===== src/rtl/s3_entry_sequencer.sv =====
// s3_entry_sequencer
// Upstream controller that produces the s3_state signal for the S3 system.
// It takes a software sleep request, waits for in-flight ALU work to drain,
// holds s3_state high while ALU and RAM save context, sleeps until a wake
// event, then runs a timed restore window before reporting ready.
//
// Ports:
//   clk          - single clock, rising edge
//   reset        - asynchronous, active-low reset
//   sleep_req    - level request to enter S3
//   wake_evt     - single-cycle or level wake event
//   alu_busy     - high while an ALU operation is in flight
//   wake_timeout - [15:0] sleep timer reload (only with S3_WAKE_TIMER_EN)
//   s3_state     - high in SAVE and SLEEP
//   sleep_ack    - high in SLEEP
//   ready        - high in RUN
//   abort_pulse  - one-cycle pulse when an entry gives up waiting for the ALU
//   seq_state    - current state (RUN=0 DRAIN=1 SAVE=2 SLEEP=3 RESTORE=4)
//   abort_cnt    - saturating count of aborted entries
//   sleep_cnt    - saturating count of SLEEP entries
//
// Optional feature macro: S3_WAKE_TIMER_EN adds the wake_timeout input and a
// down-counter that wakes the system from SLEEP on its own.

module s3_entry_sequencer #(
  parameter int DRAIN_MAX      = 16,
  parameter int SAVE_CYCLES    = 2,
  parameter int RESTORE_CYCLES = 4,
  parameter int CNT_W          = 8
) (
  input  logic             clk,
  input  logic             reset,
  input  logic             sleep_req,
  input  logic             wake_evt,
  input  logic             alu_busy,
`ifdef S3_WAKE_TIMER_EN
  input  logic [15:0]      wake_timeout,
`endif
  output logic             s3_state,
  output logic             sleep_ack,
  output logic             ready,
  output logic             abort_pulse,
  output logic [2:0]       seq_state,
  output logic [CNT_W-1:0] abort_cnt,
  output logic [CNT_W-1:0] sleep_cnt
);

  typedef enum logic [2:0] {
    ST_RUN     = 3'd0,
    ST_DRAIN   = 3'd1,
    ST_SAVE    = 3'd2,
    ST_SLEEP   = 3'd3,
    ST_RESTORE = 3'd4
  } state_e;

  // One shared phase counter serves DRAIN, SAVE and RESTORE, so it is sized
  // for the longest of the three windows.
  localparam int MAX_A = (DRAIN_MAX > SAVE_CYCLES) ? DRAIN_MAX : SAVE_CYCLES;
  localparam int MAX_C = (MAX_A > RESTORE_CYCLES) ? MAX_A : RESTORE_CYCLES;
  localparam int CW    = $clog2(MAX_C + 1);

  localparam logic [CW-1:0]    DRAIN_LAST   = CW'(DRAIN_MAX - 1);
  localparam logic [CW-1:0]    SAVE_LAST    = CW'(SAVE_CYCLES - 1);
  localparam logic [CW-1:0]    RESTORE_LAST = CW'(RESTORE_CYCLES - 1);
  localparam logic [CNT_W-1:0] CNT_MAX      = '1;

  state_e           state_q, state_d;
  logic [CW-1:0]    cnt_q, cnt_d;
  logic             req_q, req_d;
  logic             busy_q, busy_d;
  logic             wake_q, wake_d;
  logic             abort_pulse_q, abort_pulse_d;
  logic [CNT_W-1:0] abort_cnt_q, abort_cnt_d;
  logic [CNT_W-1:0] sleep_cnt_q, sleep_cnt_d;
  logic             wake_now;

`ifdef S3_WAKE_TIMER_EN
  logic [15:0]      timer_q, timer_d;
`endif

  // Next-state logic. Inputs are sampled into registers first, so every
  // decision acts on the value seen at the previous edge; this is what gives
  // the one-cycle request and wake latencies. In DRAIN the request drop beats
  // the busy drop, which in turn beats the abort timeout.
  always_comb begin
    state_d       = state_q;
    cnt_d         = cnt_q + CW'(1);
    req_d         = sleep_req;
    busy_d        = alu_busy;
    wake_d        = wake_evt;
    abort_pulse_d = 1'b0;
    abort_cnt_d   = abort_cnt_q;
    sleep_cnt_d   = sleep_cnt_q;
    wake_now      = wake_q;
`ifdef S3_WAKE_TIMER_EN
    timer_d       = timer_q;
`endif

    case (state_q)
      ST_RUN: begin
        cnt_d = '0;
        if (req_q) begin
          state_d = ST_DRAIN;
        end
      end

      ST_DRAIN: begin
        if (!req_q) begin
          state_d = ST_RUN;
          cnt_d   = '0;
        end else if (!busy_q) begin
          state_d = ST_SAVE;
          cnt_d   = '0;
        end else if (cnt_q == DRAIN_LAST) begin
          state_d       = ST_RUN;
          cnt_d         = '0;
          abort_pulse_d = 1'b1;
          if (abort_cnt_q != CNT_MAX) begin
            abort_cnt_d = abort_cnt_q + CNT_W'(1);
          end
        end
      end

      ST_SAVE: begin
        if (cnt_q == SAVE_LAST) begin
          state_d = ST_SLEEP;
          cnt_d   = '0;
          if (sleep_cnt_q != CNT_MAX) begin
            sleep_cnt_d = sleep_cnt_q + CNT_W'(1);
          end
`ifdef S3_WAKE_TIMER_EN
          timer_d = wake_timeout;
`endif
        end
      end

      ST_SLEEP: begin
        cnt_d = '0;
`ifdef S3_WAKE_TIMER_EN
        // A latched zero never counts, which keeps the timer disabled.
        if (timer_q != 16'd0) begin
          timer_d = timer_q - 16'd1;
          if (timer_q == 16'd1) begin
            wake_now = 1'b1;
          end
        end
`endif
        if (wake_now) begin
          state_d = ST_RESTORE;
        end
      end

      ST_RESTORE: begin
        if (cnt_q == RESTORE_LAST) begin
          state_d = ST_RUN;
          cnt_d   = '0;
        end
      end

      default: begin
        state_d = ST_RUN;
        cnt_d   = '0;
      end
    endcase
  end

  // State and counter registers; reset drops straight back to RUN with no
  // restore window.
  always_ff @(posedge clk or negedge reset) begin
    if (!reset) begin
      state_q       <= ST_RUN;
      cnt_q         <= '0;
      req_q         <= 1'b0;
      busy_q        <= 1'b0;
      wake_q        <= 1'b0;
      abort_pulse_q <= 1'b0;
      abort_cnt_q   <= '0;
      sleep_cnt_q   <= '0;
`ifdef S3_WAKE_TIMER_EN
      timer_q       <= 16'd0;
`endif
    end else begin
      state_q       <= state_d;
      cnt_q         <= cnt_d;
      req_q         <= req_d;
      busy_q        <= busy_d;
      wake_q        <= wake_d;
      abort_pulse_q <= abort_pulse_d;
      abort_cnt_q   <= abort_cnt_d;
      sleep_cnt_q   <= sleep_cnt_d;
`ifdef S3_WAKE_TIMER_EN
      timer_q       <= timer_d;
`endif
    end
  end

  // Status outputs are pure decodes of the state register, so they follow
  // reset immediately and never glitch on input changes.
  always_comb begin
    s3_state    = (state_q == ST_SAVE) || (state_q == ST_SLEEP);
    sleep_ack   = (state_q == ST_SLEEP);
    ready       = (state_q == ST_RUN);
    seq_state   = state_q;
    abort_pulse = abort_pulse_q;
    abort_cnt   = abort_cnt_q;
    sleep_cnt   = sleep_cnt_q;
  end

endmodule


===== config.mk =====
export PLATFORM = ihp-sg13g2
export DESIGN_NAME = s3_entry_sequencer
export DESIGN_NICKNAME = d
export VERILOG_FILES = /design/src/rtl/s3_entry_sequencer.sv
export SDC_FILE = /design/constraint.sdc
export NUM_CORES = 1
export LEC_CHECK = 0
export BUFFER_PORTS_ARGS = -buffer_cell sg13g2_buf_2
export CORE_ASPECT_RATIO = 1.25
export CORE_UTILIZATION = 45
export CTS_CLUSTER_DIAMETER = 50
export DETAILED_ROUTE_END_ITERATION = 7
export PLACE_DENSITY_LB_ADDON = 0.08
export SYNTH_ARGS = -nofsm -noshare
export SYNTH_HDL_FRONTEND = slang
export SYNTH_SLANG_ARGS = --single-unit

===== constraint.sdc =====
create_clock -name clk -period 1.2 [get_ports clk]
set_input_delay 0.24 -clock clk [delete_from_list [all_inputs] [get_ports clk]]
set_output_delay 0.24 -clock clk [all_outputs]
set_load 0.005 [all_outputs]

===== ihp-sg13g2_excerpts/config.mk =====
# From ihp-sg13g2/config.mk (excerpt)
# The design's config.mk overrides what is set with ?=.
export DONT_USE_CELLS += \
sg13g2_lgcp_1 \
sg13g2_sighold \
sg13g2_slgcp_1 \
sg13g2_dfrbp_2
export CORE_MARGIN ?= 17.5
export PLACE_DENSITY ?= 0.65
export MIN_ROUTING_LAYER    ?= Metal2
export MAX_ROUTING_LAYER    ?= Metal5

===== ihp-sg13g2_excerpts/tech.lef =====
# From ihp-sg13g2/lef/sg13g2_tech.lef (excerpt)
LAYER Metal2
  TYPE ROUTING ;
  DIRECTION VERTICAL ;
  PITCH 0.48 ;
  WIDTH 0.20 ;
END Metal2
LAYER Metal3
  TYPE ROUTING ;
  DIRECTION HORIZONTAL ;
  PITCH 0.42 ;
  WIDTH 0.20 ;
END Metal3
LAYER Metal4
  TYPE ROUTING ;
  DIRECTION VERTICAL ;
  PITCH 0.48 ;
  WIDTH 0.20 ;
END Metal4
LAYER Metal5
  TYPE ROUTING ;
  DIRECTION HORIZONTAL ;
  PITCH 0.42 ;
  WIDTH 0.20 ;
END Metal5
# From ihp-sg13g2/lef/sg13g2_stdcell.lef (excerpt)
SITE CoreSite
  CLASS CORE ;
  SIZE 0.48 BY 3.78 ;
END CoreSite

===== ihp-sg13g2_excerpts/setRC.tcl =====
# From ihp-sg13g2/setRC.tcl (excerpt)
# Resistance in kohm and capacitance in pF, per um of wire. Final timing uses extracted values instead.
set_layer_rc -layer Metal2 -resistance 2.53519E-03 -capacitance 1.69121E-04
set_layer_rc -layer Metal3 -resistance 1.54329E-03 -capacitance 1.82832E-04
set_layer_rc -layer Metal4 -resistance 6.31424E-04 -capacitance 1.66454E-04
set_layer_rc -layer Metal5 -resistance 6.84051E-04 -capacitance 8.57431E-05
set_wire_rc -signal -resistance 2.07259E-03 -capacitance 1.73072E-04
set_wire_rc -clock -resistance 2.48603E-03 -capacitance 1.44812E-04

===== ihp-sg13g2_excerpts/cells.lib =====
/* An excerpt, not the whole library; the values are those that the flow read. It holds, for a
   selection of cell families, the type with the most instances after synthesis (run 1). Some cells
   of the worst setup path after layout (run 1) are included. Delay tables are given for some arcs
   of that path. Where several tables fit an arc's edges, the slowest sets its delay; tables that
   set no delay on this path are left out. Everything else is left out. */
/* ihp-sg13g2/lib/sg13g2_stdcell_typ_1p20V_25C.lib */
library (sg13g2_stdcell_typ_1p20V_25C) {
  delay_model : table_lookup;
  capacitive_load_unit (1,pf);
  leakage_power_unit : "1pW";
  time_unit : "1ns";
  voltage_unit : "1V";
  nom_temperature : 25;
  nom_voltage : 1.2;
  operating_conditions (sg13g2_stdcell_typ_1p20V_25C) {
    process : 1;
    temperature : 25;
    voltage : 1.2;
  }
  lu_table_template (TIMING_DELAY_7x7ds1) {
    variable_1 : input_net_transition;
    variable_2 : total_output_net_capacitance;
  }
  cell (sg13g2_dfrbpq_1) {
    area : 48.9888;
    cell_leakage_power : 510.516;
    pin (Q) {
      direction : "output";
      function : "IQ";
      max_capacitance : 0.3;
      timing () {
        related_pin : "CLK";
        timing_sense : non_unate;
        timing_type : rising_edge;
        cell_fall (TIMING_DELAY_7x7ds1) {
          index_1 ("0.0186, 0.0966, 0.174, 0.3294, 0.6408, 1.263, 2.5074");
          index_2 ("0.001, 0.0234, 0.039, 0.0648, 0.108, 0.18, 0.3");
          values ( \
            "0.154285, 0.209118, 0.243731, 0.300859, 0.396453, 0.555453, 0.820278", \
            "0.191894, 0.246853, 0.281603, 0.338701, 0.434144, 0.593605, 0.857955", \
            "0.217177, 0.272107, 0.306819, 0.363899, 0.459339, 0.618299, 0.883161", \
            "0.253708, 0.308658, 0.343414, 0.400468, 0.495945, 0.654813, 0.919667", \
            "0.304544, 0.359502, 0.394272, 0.451322, 0.546755, 0.705678, 0.97054", \
            "0.373717, 0.428682, 0.463415, 0.520528, 0.615938, 0.774976, 1.03977", \
            "0.460282, 0.51517, 0.549932, 0.607023, 0.702482, 0.861511, 1.12629" \
          );
        }
      }
    }
    pin (CLK) {
      direction : "input";
      capacitance : 0.00276968;
      rise_capacitance : 0.00296935;
      fall_capacitance : 0.00253673;
    }
    pin (D) {
      direction : "input";
      capacitance : 0.00141962;
      rise_capacitance : 0.00140953;
      fall_capacitance : 0.00142972;
    }
    pin (RESET_B) {
      direction : "input";
      capacitance : 0.00508666;
      rise_capacitance : 0.00509659;
      fall_capacitance : 0.00507838;
    }
    ff (IQ,IQN) {
      clear : "RESET_B'";
      clocked_on : "CLK";
      next_state : "D";
    }
  }
  cell (sg13g2_inv_1) {
    area : 5.4432;
    cell_leakage_power : 63.0032;
    pin (Y) {
      direction : "output";
      function : "!(A)";
      max_capacitance : 0.3;
    }
    pin (A) {
      direction : "input";
      capacitance : 0.00286745;
      rise_capacitance : 0.0029192;
      fall_capacitance : 0.00281571;
    }
  }
  cell (sg13g2_mux2_1) {
    area : 18.144;
    pin (X) {
      direction : "output";
      function : "(!S*A0)+(S*A1)";
      max_capacitance : 0.3;
      timing () {
        related_pin : "S";
        timing_sense : negative_unate;
        timing_type : combinational;
        when : "(A0 * !A1)";
        cell_rise (TIMING_DELAY_7x7ds1) {
          index_1 ("0.0186, 0.0966, 0.174, 0.3294, 0.6408, 1.263, 2.5074");
          index_2 ("0.001, 0.0234, 0.039, 0.0648, 0.108, 0.18, 0.3");
          values ( \
            "0.115562, 0.184804, 0.228487, 0.300162, 0.420002, 0.619189, 0.950864", \
            "0.148863, 0.218209, 0.261906, 0.333675, 0.453421, 0.652689, 0.984593", \
            "0.169573, 0.238893, 0.282511, 0.354227, 0.473924, 0.673092, 1.00505", \
            "0.198968, 0.268352, 0.312032, 0.383808, 0.503451, 0.702602, 1.03451", \
            "0.239616, 0.309238, 0.352924, 0.424786, 0.544443, 0.743686, 1.07545", \
            "0.291374, 0.361519, 0.405289, 0.477068, 0.596893, 0.796155, 1.12786", \
            "0.354329, 0.426147, 0.46997, 0.541779, 0.661602, 0.861093, 1.19323" \
          );
        }
      }
    }
    pin (A0) {
      direction : "input";
      capacitance : 0.00278055;
      rise_capacitance : 0.00282301;
      fall_capacitance : 0.00273808;
    }
    pin (A1) {
      direction : "input";
      capacitance : 0.00288461;
      rise_capacitance : 0.0029269;
      fall_capacitance : 0.00284232;
    }
    pin (S) {
      direction : "input";
      capacitance : 0.00505031;
      rise_capacitance : 0.00509659;
      fall_capacitance : 0.00500403;
    }
  }
  cell (sg13g2_nand2_1) {
    area : 7.2576;
    cell_leakage_power : 81.2456;
    pin (Y) {
      direction : "output";
      function : "!(A*B)";
      max_capacitance : 0.3;
    }
    pin (A) {
      direction : "input";
      capacitance : 0.00288593;
      rise_capacitance : 0.00292764;
      fall_capacitance : 0.00284422;
    }
    pin (B) {
      direction : "input";
      capacitance : 0.00297812;
      rise_capacitance : 0.00309603;
      fall_capacitance : 0.0028602;
    }
  }
  cell (sg13g2_nand3b_1) {
    area : 12.7008;
    pin (Y) {
      direction : "output";
      function : "!(!A_N*B*C)";
      max_capacitance : 0.3;
      timing () {
        related_pin : "A_N";
        timing_sense : positive_unate;
        timing_type : combinational;
        cell_fall (TIMING_DELAY_7x7ds1) {
          index_1 ("0.0186, 0.0966, 0.174, 0.3294, 0.6408, 1.263, 2.5074");
          index_2 ("0.001, 0.0234, 0.039, 0.0648, 0.108, 0.18, 0.3");
          values ( \
            "0.0761481, 0.214057, 0.307378, 0.461502, 0.71923, 1.14883, 1.86472", \
            "0.107709, 0.245637, 0.339225, 0.493611, 0.751407, 1.18122, 1.89755", \
            "0.127132, 0.265134, 0.35891, 0.513288, 0.772956, 1.2013, 1.91731", \
            "0.155041, 0.292877, 0.386609, 0.541097, 0.799201, 1.22905, 1.94541", \
            "0.192686, 0.330485, 0.424028, 0.578499, 0.836764, 1.26663, 1.98261", \
            "0.239366, 0.381156, 0.473999, 0.627672, 0.88559, 1.31557, 2.03175", \
            "0.293573, 0.447047, 0.540555, 0.693723, 0.950757, 1.38022, 2.09688" \
          );
        }
      }
    }
    pin (A_N) {
      direction : "input";
      capacitance : 0.00222256;
      rise_capacitance : 0.00225252;
      fall_capacitance : 0.00219259;
    }
    pin (B) {
      direction : "input";
      capacitance : 0.00297309;
      rise_capacitance : 0.00307879;
      fall_capacitance : 0.00286738;
    }
    pin (C) {
      direction : "input";
      capacitance : 0.00298984;
      rise_capacitance : 0.00311115;
      fall_capacitance : 0.00286853;
    }
  }
}

* The excerpt's cells in the synthesized netlist (run 1)
Instances and area:
- dfrbpq_1 | count 28, area 1371.7 um^2
- inv_1 | count 14, area 76.2 um^2
- nand2_1 | count 12, area 87.1 um^2
- mux2_1 | count 7, area 127.0 um^2
- nand3b_1 | count 2, area 25.4 um^2
- other types (21) | count 82, area 843.7 um^2
- total | count 145, area 2531.1 um^2

* Slew, load and delay along the final worst setup path (run 1)
Extracted parasitics: loads include the wires, and delays are computed at the effective capacitance, not at the whole load.
Launch: kind reg2reg, launch clock arrival 0.1985 ns
Arc by arc:
- dfrbpq_1 | timing arc CLK -> Q, edge in and out rise -> fall, input wire delay 0.0000 ns, slew at the input 0.0522 ns, fanout 4, load 0.0181 pF, arc delay 0.2123 ns, arrival at the output 0.4108 ns
- nand3b_1 | timing arc A_N -> Y, edge in and out fall -> fall, input wire delay 0.0001 ns, slew at the input 0.0634 ns, fanout 3, load 0.0177 pF, arc delay 0.1967 ns, arrival at the output 0.6076 ns
- nor4_2 | timing arc B -> Y, edge in and out fall -> rise, input wire delay 0.0003 ns, slew at the input 0.1678 ns, fanout 3, load 0.0115 pF, arc delay 0.2115 ns, arrival at the output 0.8195 ns
- buf_1 | timing arc A -> X, edge in and out rise -> rise, input wire delay 0.0001 ns, slew at the input 0.1695 ns, fanout 5, load 0.0180 pF, arc delay 0.1532 ns, arrival at the output 0.9727 ns
- nand2_1 | timing arc B -> Y, edge in and out rise -> fall, input wire delay 0.0001 ns, slew at the input 0.0828 ns, fanout 1, load 0.0062 pF, arc delay 0.0792 ns, arrival at the output 1.0520 ns
- mux2_1 | timing arc S -> X, edge in and out fall -> rise, input wire delay 0.0001 ns, slew at the input 0.0582 ns, fanout 1, load 0.0034 pF, arc delay 0.1398 ns, arrival at the output 1.1918 ns
At the end point: arrival 1.1918 ns, required time 1.2769 ns, path slack 0.0851 ns

==> impl_metrics.yaml, run 1 <==
route:
  wire_per_inst_um: 21.8
  metal2_length_um: 2330
  postRouteAntennaNets: 0
  metal3_length_um: 1710
  totalWireLength_um: 4100
  drt_first_pass_iters: 4
  drc: 0
  drt-vias-per-instance: 6.03
  vias: 1133
  metal4RoutedLength_um: 61
  drt_iter0_drc: 40
sta:
  setup_viol: 0
  min_period_over_period_pct: 92.9
  worst_pin_slew_ns: 0.226
  hold_slack_ns: 0.122
  rsz0062_at_grt: "no"
  drv_fanout: 0
  clock_skew_ns: 0.00746
  finalSetupTns_ns: 0
  maxSlewViolCount: 0
  fmax_mhz: 897
  period_needed_ns: 1.11
  hold_viol_final: 0
  relSlewSlack_pct: 91.0
clock_tree:
  cts_sinks: 28
  cts_buffer_depth: 2
  clk-insertion-delay-late_ns: 0.20
  cts_root_buffer: "buf_4"
  cts_tree: "done"
  htreeDepth: 2
  numCtsBuffers: 5
  cts_hold_buf: 0
  clk_pin_slew_ns: 0.05
floorplan:
  core_area_sq_um: 5300
  ios: 28
  row_count: 21
  n_tap_cell: 0
  dieArea_sq_um: 12100
  die_y_um: 119
  die_w_um: 102
  start_util_pct: 47.8
logic_synthesis:
  synth.yosys.warnings: 1
  synth_cell_type_count: 26
  synth_fp_nets: 150
  ys_top_cells_by_area: "dfrbpq_1 54%, mux2_1 5.0%, nand2_1 3.4%"
  syn-instance-count: 145
  synth_top_area_share_pct: 54.2
  synth_largest_area_cell: "dfrbpq_1"
  ys_ff_latch: 28
  syn_area_per_cell_sq_um: 17.5
  synth_seq_area_share_pct: 54.2
  syn_area_sq_um: 2530
setup_path:
  path_cells: "nand3b_1 -> nor4_2 -> buf_1 -> nand2_1 -> mux2_1"
  regToRegStartpoint: "seq_state[1]$_DFFE_PN0P_"
  ff2ff_setup_slack_ns: 0.09
  required_ns: 1.28
  path_class: "register to register"
  crit_buf_inv: 1
  cp_max_fo: 5
  path_delay_family: "simple AND/OR/NAND/NOR gates"
  critical_path.startpoint: "seq_state[1]$_DFFE_PN0P_"
  critPathArrivalTime_ns: 1.19
  cpPeakStageDelay_ns: 0.21
  r2r_end: "abort_cnt[1]$_DFFE_PN0P_"
  slowest_stage: "dfrbpq_1"
  startpoint_type: "register"
  crit_cells: 5
  worstSetupEndpointType: "register"
  r2r_cells: 5
status:
  status: "complete, no violations"
global_routing:
  grt_max_degree: 9
  grt_pass1_wl_um: 6670
  grt_antenna_before_repair: 0
  overflow: 0
  track_usage_pct: 5.06
  grt_pass1_vias: 1147
layout:
  diodes: 0
  instances_no_fill: 188
  syn_to_final_growth_pct: 15.5
  final_cell_mix: "29 x buf_2, 28 x dfrbpq_1, 14 x inv_1"
  nNetsFinal: 195
  final_common_cell: "buf_2"
  drive_above_1_share_pct: 19.1
hold_path:
  hold_start: "wake_evt"
  hold_path.class: "input port to register"
  hold_depth: 1
  holdPathEnd: "wake_now$_DFF_PN0_"
placed_design:
  portBuffers: 27
  dp.final_hpwl_um: 3200
  gp_congestion: 0.499
  dp_cells: 182
power:
  power_leakage_nw: 163
  powerDensity_nw_per_um2: 737
  vdd_drop_max_v: 0.00810
job:
  drv_cap: 0
## where the power goes
group	internal (mW)	total, mW	switching [mW]
Sequential	1.37	1.42	0.0508
Clock	0.154	0.339	0.185
Combinational	0.178	0.392	0.213
Total	1.71	2.15	0.449
## state kept, by name (all words and copies together) (netlist names)
name and flops:
abort_pulse 1, sleep_cnt 8, cnt_q 5, busy_q 1
wake_now 1, abort_cnt 8, seq_state 3, req_q 1
## worst max-delay path by stage
stage,endpoint,slack (ns)
4_1_cts,sleep_cnt[6]$_DFFE_PN0P_,0.04
5_1_grt,abort_cnt[1]$_DFFE_PN0P_,0.0006
3_5_place_dp,sleep_cnt[6]$_DFFE_PN0P_,0.05
2_1_floorplan,abort_cnt[4]$_DFFE_PN0P_,0.05
3_3_place_gp,abort_cnt[1]$_DFFE_PN0P_,0.10
6_report,abort_cnt[1]$_DFFE_PN0P_,0.09
## cells in the mapped netlist
cell / number
a21o_1: 4
a21oi_1: 7
a221oi_1: 1
and2_1: 2
and3_1: 1
and4_1: 3
buf_1: 2
buf_8: 1
dfrbpq_1: 28
inv_1: 14
mux2_1: 7
nand2_1: 12
nand2b_1: 8
nand3_1: 7
nand3b_1: 2
nand4_1: 3
nor2_1: 11
nor2b_1: 1
nor3_1: 7
nor4_1: 5
nor4_2: 1
o21ai_1: 9
or2_1: 1
or3_1: 1
xnor2_1: 3
xor2_1: 4
## cell families after synthesis
| kind of cell | after synthesis | synth area share [%] |
|---|---|---|
| xor gates and xnor gates | 7 | 4.01 |
| and+or+nand+nor | 65 | 23.9 |
| muxes | 7 | 5.02 |
| DFF | 28 | 54.2 |
| AOI/OAI and AO/OA | 21 | 8.32 |
| buffers and inverters | 17 | 4.52 |
## routing by layer
| metal | vias up | part of all wire (%) | track usage, % |
|---|---|---|---|
| Metal5 | - | 0 | 0 |
| Metal4 | 0 | 1.5 | 0 |
| Metal3 | 20 | 42 | 7.61 |
| Metal2 | 500 | 57 | 13.5 |
| Metal1 | 613 | - | - |
## final cells by class
| type | instances | area [sq um] |
|---|---|---|
| clock buffers | 5 | 72.6 |
| multi-input cells | 100 | 1050 |
| repair buffers | 41 | 357 |
| flip-flops and latches | 28 | 1370 |
| fillers | 290 | 2370 |
| inverters | 14 | 76.2 |
## stage by stage
stage          power (mW)  instance area (sq um)  util, %  setup WS, ns
2_1_floorplan        1.68                   2530        -        0.0480
3_3_place_gp         1.82                   2830     53.5         0.104
3_5_place_dp         1.83                   2830     53.5        0.0514
4_1_cts              2.17                   2910     54.9        0.0412
5_1_grt              2.26                   2920     55.2      0.000600
6_report             2.15                   2920     55.2        0.0851
## worst reg2reg max path: cells and delay by family, from the launching register on
kind | cells | stage delay (ns)
simple gates | 3 | 0.49
flops | 1 | 0.21
buf+inv | 1 | 0.15
mux | 1 | 0.14
## what timing repair did
item,4_1_cts,5_1_grt
setup endpoints to repair,0,7
setup buffers,0,1
resized for setup,0,1
(Power assumes the default switching activity.)
==> run 2, diff against run 1 <==
--- a/config.mk
+++ b/config.mk
@@ -8,9 +8,8 @@
 export BUFFER_PORTS_ARGS = -buffer_cell sg13g2_buf_2
 export CORE_ASPECT_RATIO = 1.25
 export CORE_UTILIZATION = 45
-export CTS_CLUSTER_DIAMETER = 50
 export DETAILED_ROUTE_END_ITERATION = 7
-export PLACE_DENSITY_LB_ADDON = 0.08
+export PLACE_DENSITY = 0.74
 export SYNTH_ARGS = -nofsm -noshare
 export SYNTH_HDL_FRONTEND = slang
 export SYNTH_SLANG_ARGS = --single-unit
==> run 2 against run 1 <==
  * Core utilization rose by 0.82 points
  * Wire length is 0.15% lower
  * Sequential power barely moved
  * Setup slack worse by 0.011 ns
  * Clock-buffer cell count did not move
  * Worst hold slack improved by 0.0062 ns
  * Via count rose by 0.53%
  * Die area is the same
  * First-iteration DRC count rose by 60%
  * Combinational power increased by 1%
  * Clock skew is 0.0043 ns lower
  * Critical path type unchanged
==> impl_metrics.yaml, run 2 (synthesis gave the netlist of run 1 again) <==
clock_tree:
  cts_tree: "done"
  cts_hold_buf: 0
  clk-insertion-delay-late_ns: 0.19
  cts_root_buffer: "buf_4"
  htreeDepth: 2
  clk_pin_slew_ns: 0.05
  numCtsBuffers: 5
  cts_sinks: 28
  cts_buffer_depth: 2
route:
  wire_per_inst_um: 21.3
  drt_iter0_drc: 64
  drt_first_pass_iters: 4
  postRouteAntennaNets: 0
  drt-vias-per-instance: 5.93
  vias: 1139
  drc: 0
  totalWireLength_um: 4100
sta:
  setup_viol: 0
  min_period_over_period_pct: 93.8
  relSlewSlack_pct: 91.0
  hold_viol_final: 0
  drv_fanout: 0
  hold_slack_ns: 0.128
  worst_pin_slew_ns: 0.225
  period_needed_ns: 1.13
  maxSlewViolCount: 0
  clock_skew_ns: 0.00314
  fmax_mhz: 888
placed_design:
  dp_cells: 182
  gp_congestion: 0.537
  dp.final_hpwl_um: 3250
  placed_cell_area_sq_um: 2830
  portBuffers: 27
setup_path:
  critPathArrivalTime_ns: 1.21
  startpoint_type: "register"
  cp_max_fo: 6
  worstSetupEndpointType: "register"
  regToRegStartpoint: "cnt_q[0]$_DFF_PN0_"
  ff2ff_setup_slack_ns: 0.07
  path_class: "register to register"
  r2r_end: "abort_cnt[4]$_DFFE_PN0P_"
  required_ns: 1.28
  critical_path.startpoint: "cnt_q[0]$_DFF_PN0_"
  r2r_cells: 6
floorplan:
  n_tap_cell: 0
  die_w_um: 102
  dieArea_sq_um: 12100
  start_util_pct: 47.8
  die_y_um: 119
  ios: 28
  core_area_sq_um: 5300
  row_count: 21
hold_path:
  hold_depth: 1
  hold_start: "wake_evt"
  holdPathEnd: "wake_now$_DFF_PN0_"
  hold_path.class: "input port to register"
layout:
  nNetsFinal: 199
  final_common_cell: "buf_2"
  final_core_utilization_pct: 56.0
  final_cell_mix: "31 x buf_2, 28 x dfrbpq_1, 14 x inv_1"
  instances_no_fill: 192
  post-route-cell-area_sq_um: 2970
  diodes: 0
  n_fill_cell: 294
  drive_above_1_share_pct: 20.3
  syn_to_final_growth_pct: 17.2
global_routing:
  grt_pass1_wl_um: 6740
  grt_pass1_vias: 1124
  overflow: 0
  grt_max_degree: 9
  track_usage_pct: 5.10
  grt_antenna_before_repair: 0
power:
  powerDensity_nw_per_um2: 727
  power_leakage_nw: 158
  totalPowerFinal_mw: 2.16
  vdd_drop_max_v: 0.00900
job:
  drv_cap: 0
status:
  status: "complete, no violations"
==> run 2: metal layers <==
| metal | track usage (%) | vias up | wire length (um) |
|---|---|---|---|
| Metal1 | - | 619 | - |
| Metal2 | 14.5 | 491 | 2370 |
| Metal3 | 7.02 | 29 | 1630 |
| Metal4 | 0 | 0 | 100 |
| Metal5 | 0 | - | 0 |
==> run 2: cell type report <==
class                   instances  area, sq um  share of cell area, %
repair buffers                 45          390                   13.1
multi-input cells             100         1060                   35.6
flip-flops and latches         28         1370                   46.2
clock buffers                   5         72.6                   2.45
inverters                      14         76.2                   2.57
==> run 2: worst max-delay path by stage <==
stage                                          end  cells past startpoint  slack, ns
final                     abort_cnt[4]$_DFFE_PN0P_                      6       0.07
after global routing      sleep_cnt[2]$_DFFE_PN0P_                      7     -0.006
after CTS                                sleep_ack                      5       0.04
after detailed placement  abort_cnt[1]$_DFFE_PN0P_                      5       0.06
after global placement    abort_cnt[1]$_DFFE_PN0P_                      5       0.12
after floorplan           abort_cnt[4]$_DFFE_PN0P_                      5       0.05
==> run 2: what timing repair did <==
| item | 4_1_cts | 5_1_grt |
|---|---|---|
| gates resized for setup | 0 | 3 |
| endpoints found under the hold margin | 0 | 0 |
| endpoints found under the setup margin | 0 | 11 |
| setup buffers | 0 | 5 |
==> run 2: worst max-delay path: stages (launching register included) <==
cell,delay [ns]
dfrbpq_1,0.23
nand4_1,0.12
buf_2,0.11
nor4_2,0.14
buf_2,0.12
nand4_1,0.12
mux2_1,0.16
==> run 2: metrics by stage <==
step / setup TNS [ns] / setup WS [ns]
floorplan: 0 / 0.0480
global placement: 0 / 0.120
detailed placement: 0 / 0.0611
CTS: 0 / 0.0406
global route: -0.00611 / -0.00611
finish: 0 / 0.0745
==> run 2: power breakdown <==
part	total, mW	switching [mW]	internal, mW
Clock	0.334	0.180	0.154
Combinational	0.396	0.211	0.185
Sequential	1.43	0.0541	1.37
Total	2.16	0.445	1.71
==> run 3, diff against run 2 <==
==> constraint.sdc (replaced) <==
create_clock -name clk -period 1.3 [get_ports clk]
set_input_delay 0.26 -clock clk [delete_from_list [all_inputs] [get_ports clk]]
set_output_delay 0.26 -clock clk [all_outputs]
set_load 0.005 [all_outputs]
==> run 3 against run 2 <==
  * Critical path depth shrank 1
  * Cell area shrank 1.7%
  * Non-clock buffer count fell by 4
  * Global-route usage is the same
  * First-iteration DRC count shrank 33%
  * Die area did not move
  * Core utilization decreased by 0.96 points
  * Register-to-register slack better by 0.06 ns
  * Sequential share of layout area increased by 0.81 points
  * Sequential power down 8%
  * Setup slack improved by 0.057 ns
  * Combinational power down 10%
  * Largest power group unchanged
==> impl_metrics.yaml, run 3 (synthesis gave the netlist of run 1 again) <==
floorplan:
  ios: 28
  row_count: 21
  core_area_sq_um: 5300
  start_util_pct: 47.8
  die_y_um: 119
  dieArea_sq_um: 12100
  die_w_um: 102
  n_tap_cell: 0
clock_tree:
  cts_root_buffer: "buf_4"
  cts_setup_buffers: 0
  cts_hold_buf: 0
  cts_buffer_depth: 2
  clk_pin_slew_ns: 0.05
  cts_resized: 0
  cts_sinks: 28
  htreeDepth: 2
  numCtsBuffers: 5
  cts_tree: "done"
  clk-insertion-delay-late_ns: 0.19
placed_design:
  dp.final_hpwl_um: 3270
  gp_congestion: 0.539
  portBuffers: 27
  dp_cells: 179
global_routing:
  track_usage_pct: 5.10
  grt_pass1_wl_um: 6820
  grt_max_degree: 9
  overflow: 0
  grt_pass1_vias: 1136
  grt_antenna_before_repair: 0
hold_path:
  hold_path.class: "input port to register"
  holdPathEnd: "busy_q$_DFF_PN0_"
  hold_depth: 1
  hold_start: "alu_busy"
power:
  combPwrFrac_pct: 17.9
  p_sw_share_pct: 20.8
  seq_power_share_pct: 66.4
  vdd_drop_max_v: 0.00461
  p_int_mw: 1.57
  powerDensity_nw_per_um2: 679
  power_frac_clock_pct: 15.7
  p_sw_mw: 0.411
  power_leakage_nw: 163
route:
  drt_iter0_drc: 43
  wire_per_inst_um: 22.3
  vias: 1132
  drc: 0
  totalWireLength_um: 4200
  postRouteAntennaNets: 0
  drt-vias-per-instance: 6.02
  drt_first_pass_iters: 4
sta:
  drv_fanout: 0
  hold_slack_ns: 0.149
  rsz0062_at_grt: "no"
  clock_skew_ns: 0.00251
  finalSetupTns_ns: 0
  worst_pin_slew_ns: 0.235
  period_needed_ns: 1.17
  relSlewSlack_pct: 90.6
  fmax_mhz: 856
  hold_viol_final: 0
  setup_viol: 0
  maxSlewViolCount: 0
  min_period_over_period_pct: 89.9
layout:
  drive_above_1_share_pct: 18.6
  n_fill_cell: 289
  nNetsFinal: 195
  final_cell_mix: "29 x buf_2, 28 x dfrbpq_1, 14 x inv_1"
  instances_no_fill: 188
  final_common_cell: "buf_2"
  syn_to_final_growth_pct: 15.2
  diodes: 0
setup_path:
  startpoint_type: "register"
  critPathArrivalTime_ns: 1.25
  required_ns: 1.38
  path_class: "register to register"
  regToRegStartpoint: "cnt_q[2]$_DFF_PN0_"
  r2r_cells: 5
  ff2ff_setup_slack_ns: 0.13
  cp_max_fo: 7
  r2r_end: "abort_cnt[4]$_DFFE_PN0P_"
  worstSetupEndpointType: "register"
status:
  status: "complete, no violations"
job:
  drv_cap: 0
run 3: cell count changes in the layout (fill, tap and decap cells not counted):
cell,before,now
nor4_1,4,5
buf_2,31,29
buf_4,6,5
buf_1,13,12
nor4_2,2,1
run 3: critical path: stages (launching register included):
cell and delay, ns:
dfrbpq_1 0.24, nand4_1 0.22, nor4_2 0.17, buf_2 0.13, nand4_1 0.13, mux2_1 0.16
run 3: through the flow:
step | util, % | cell area [sq um] | setup slack, ns | power [mW]
after floorplan | - | 2530 | 0.148 | 1.55
after global placement | 53.1 | 2810 | 0.149 | 1.68
after detailed placement | 53.1 | 2810 | 0.114 | 1.69
after CTS | 54.4 | 2880 | 0.103 | 1.99
after global routing | 55.1 | 2920 | 0.0619 | 2.07
final | 55.1 | 2920 | 0.131 | 1.98
run 3: area by class of cell:
class | instances | area (sq um) | area share [%]
sequential | 28 | 1370 | 47.0
multi-input combinational | 100 | 1050 | 35.8
timing repair buffer | 41 | 350 | 12.0
inverter | 14 | 76.2 | 2.61
clock buffer | 5 | 72.6 | 2.49
run 3: worst max-delay path by stage:
stage | start | to | slack (ns) | depth (start not counted)
detailed placement | cnt_q[2]$_DFF_PN0_ | abort_cnt[4]$_DFFE_PN0P_ | 0.11 | 4
CTS | seq_state[1]$_DFFE_PN0P_ | abort_cnt[4]$_DFFE_PN0P_ | 0.10 | 4
global placement | cnt_q[2]$_DFF_PN0_ | abort_cnt[4]$_DFFE_PN0P_ | 0.15 | 4
floorplan | seq_state[1]$_DFFE_PN0P_ | abort_cnt[4]$_DFFE_PN0P_ | 0.15 | 5
finish | cnt_q[2]$_DFF_PN0_ | abort_cnt[4]$_DFFE_PN0P_ | 0.13 | 5
global route | cnt_q[2]$_DFF_PN0_ | abort_cnt[4]$_DFFE_PN0P_ | 0.06 | 5
run 3: power groups by stage:
stage	clock network, mW	registers (mW)	logic (mW)
final	0.311	1.31	0.355
after floorplan	0	1.33	0.224
after detailed placement	0	1.33	0.356
after CTS	0.324	1.31	0.357
after global routing	0.354	1.32	0.398
after global placement	0	1.33	0.353
run 3: metal layers:
metal	track usage (%)	wire, um
Metal2	13.9	2340
Metal3	7.49	1790
Metal4	0	64
Metal5	0	0
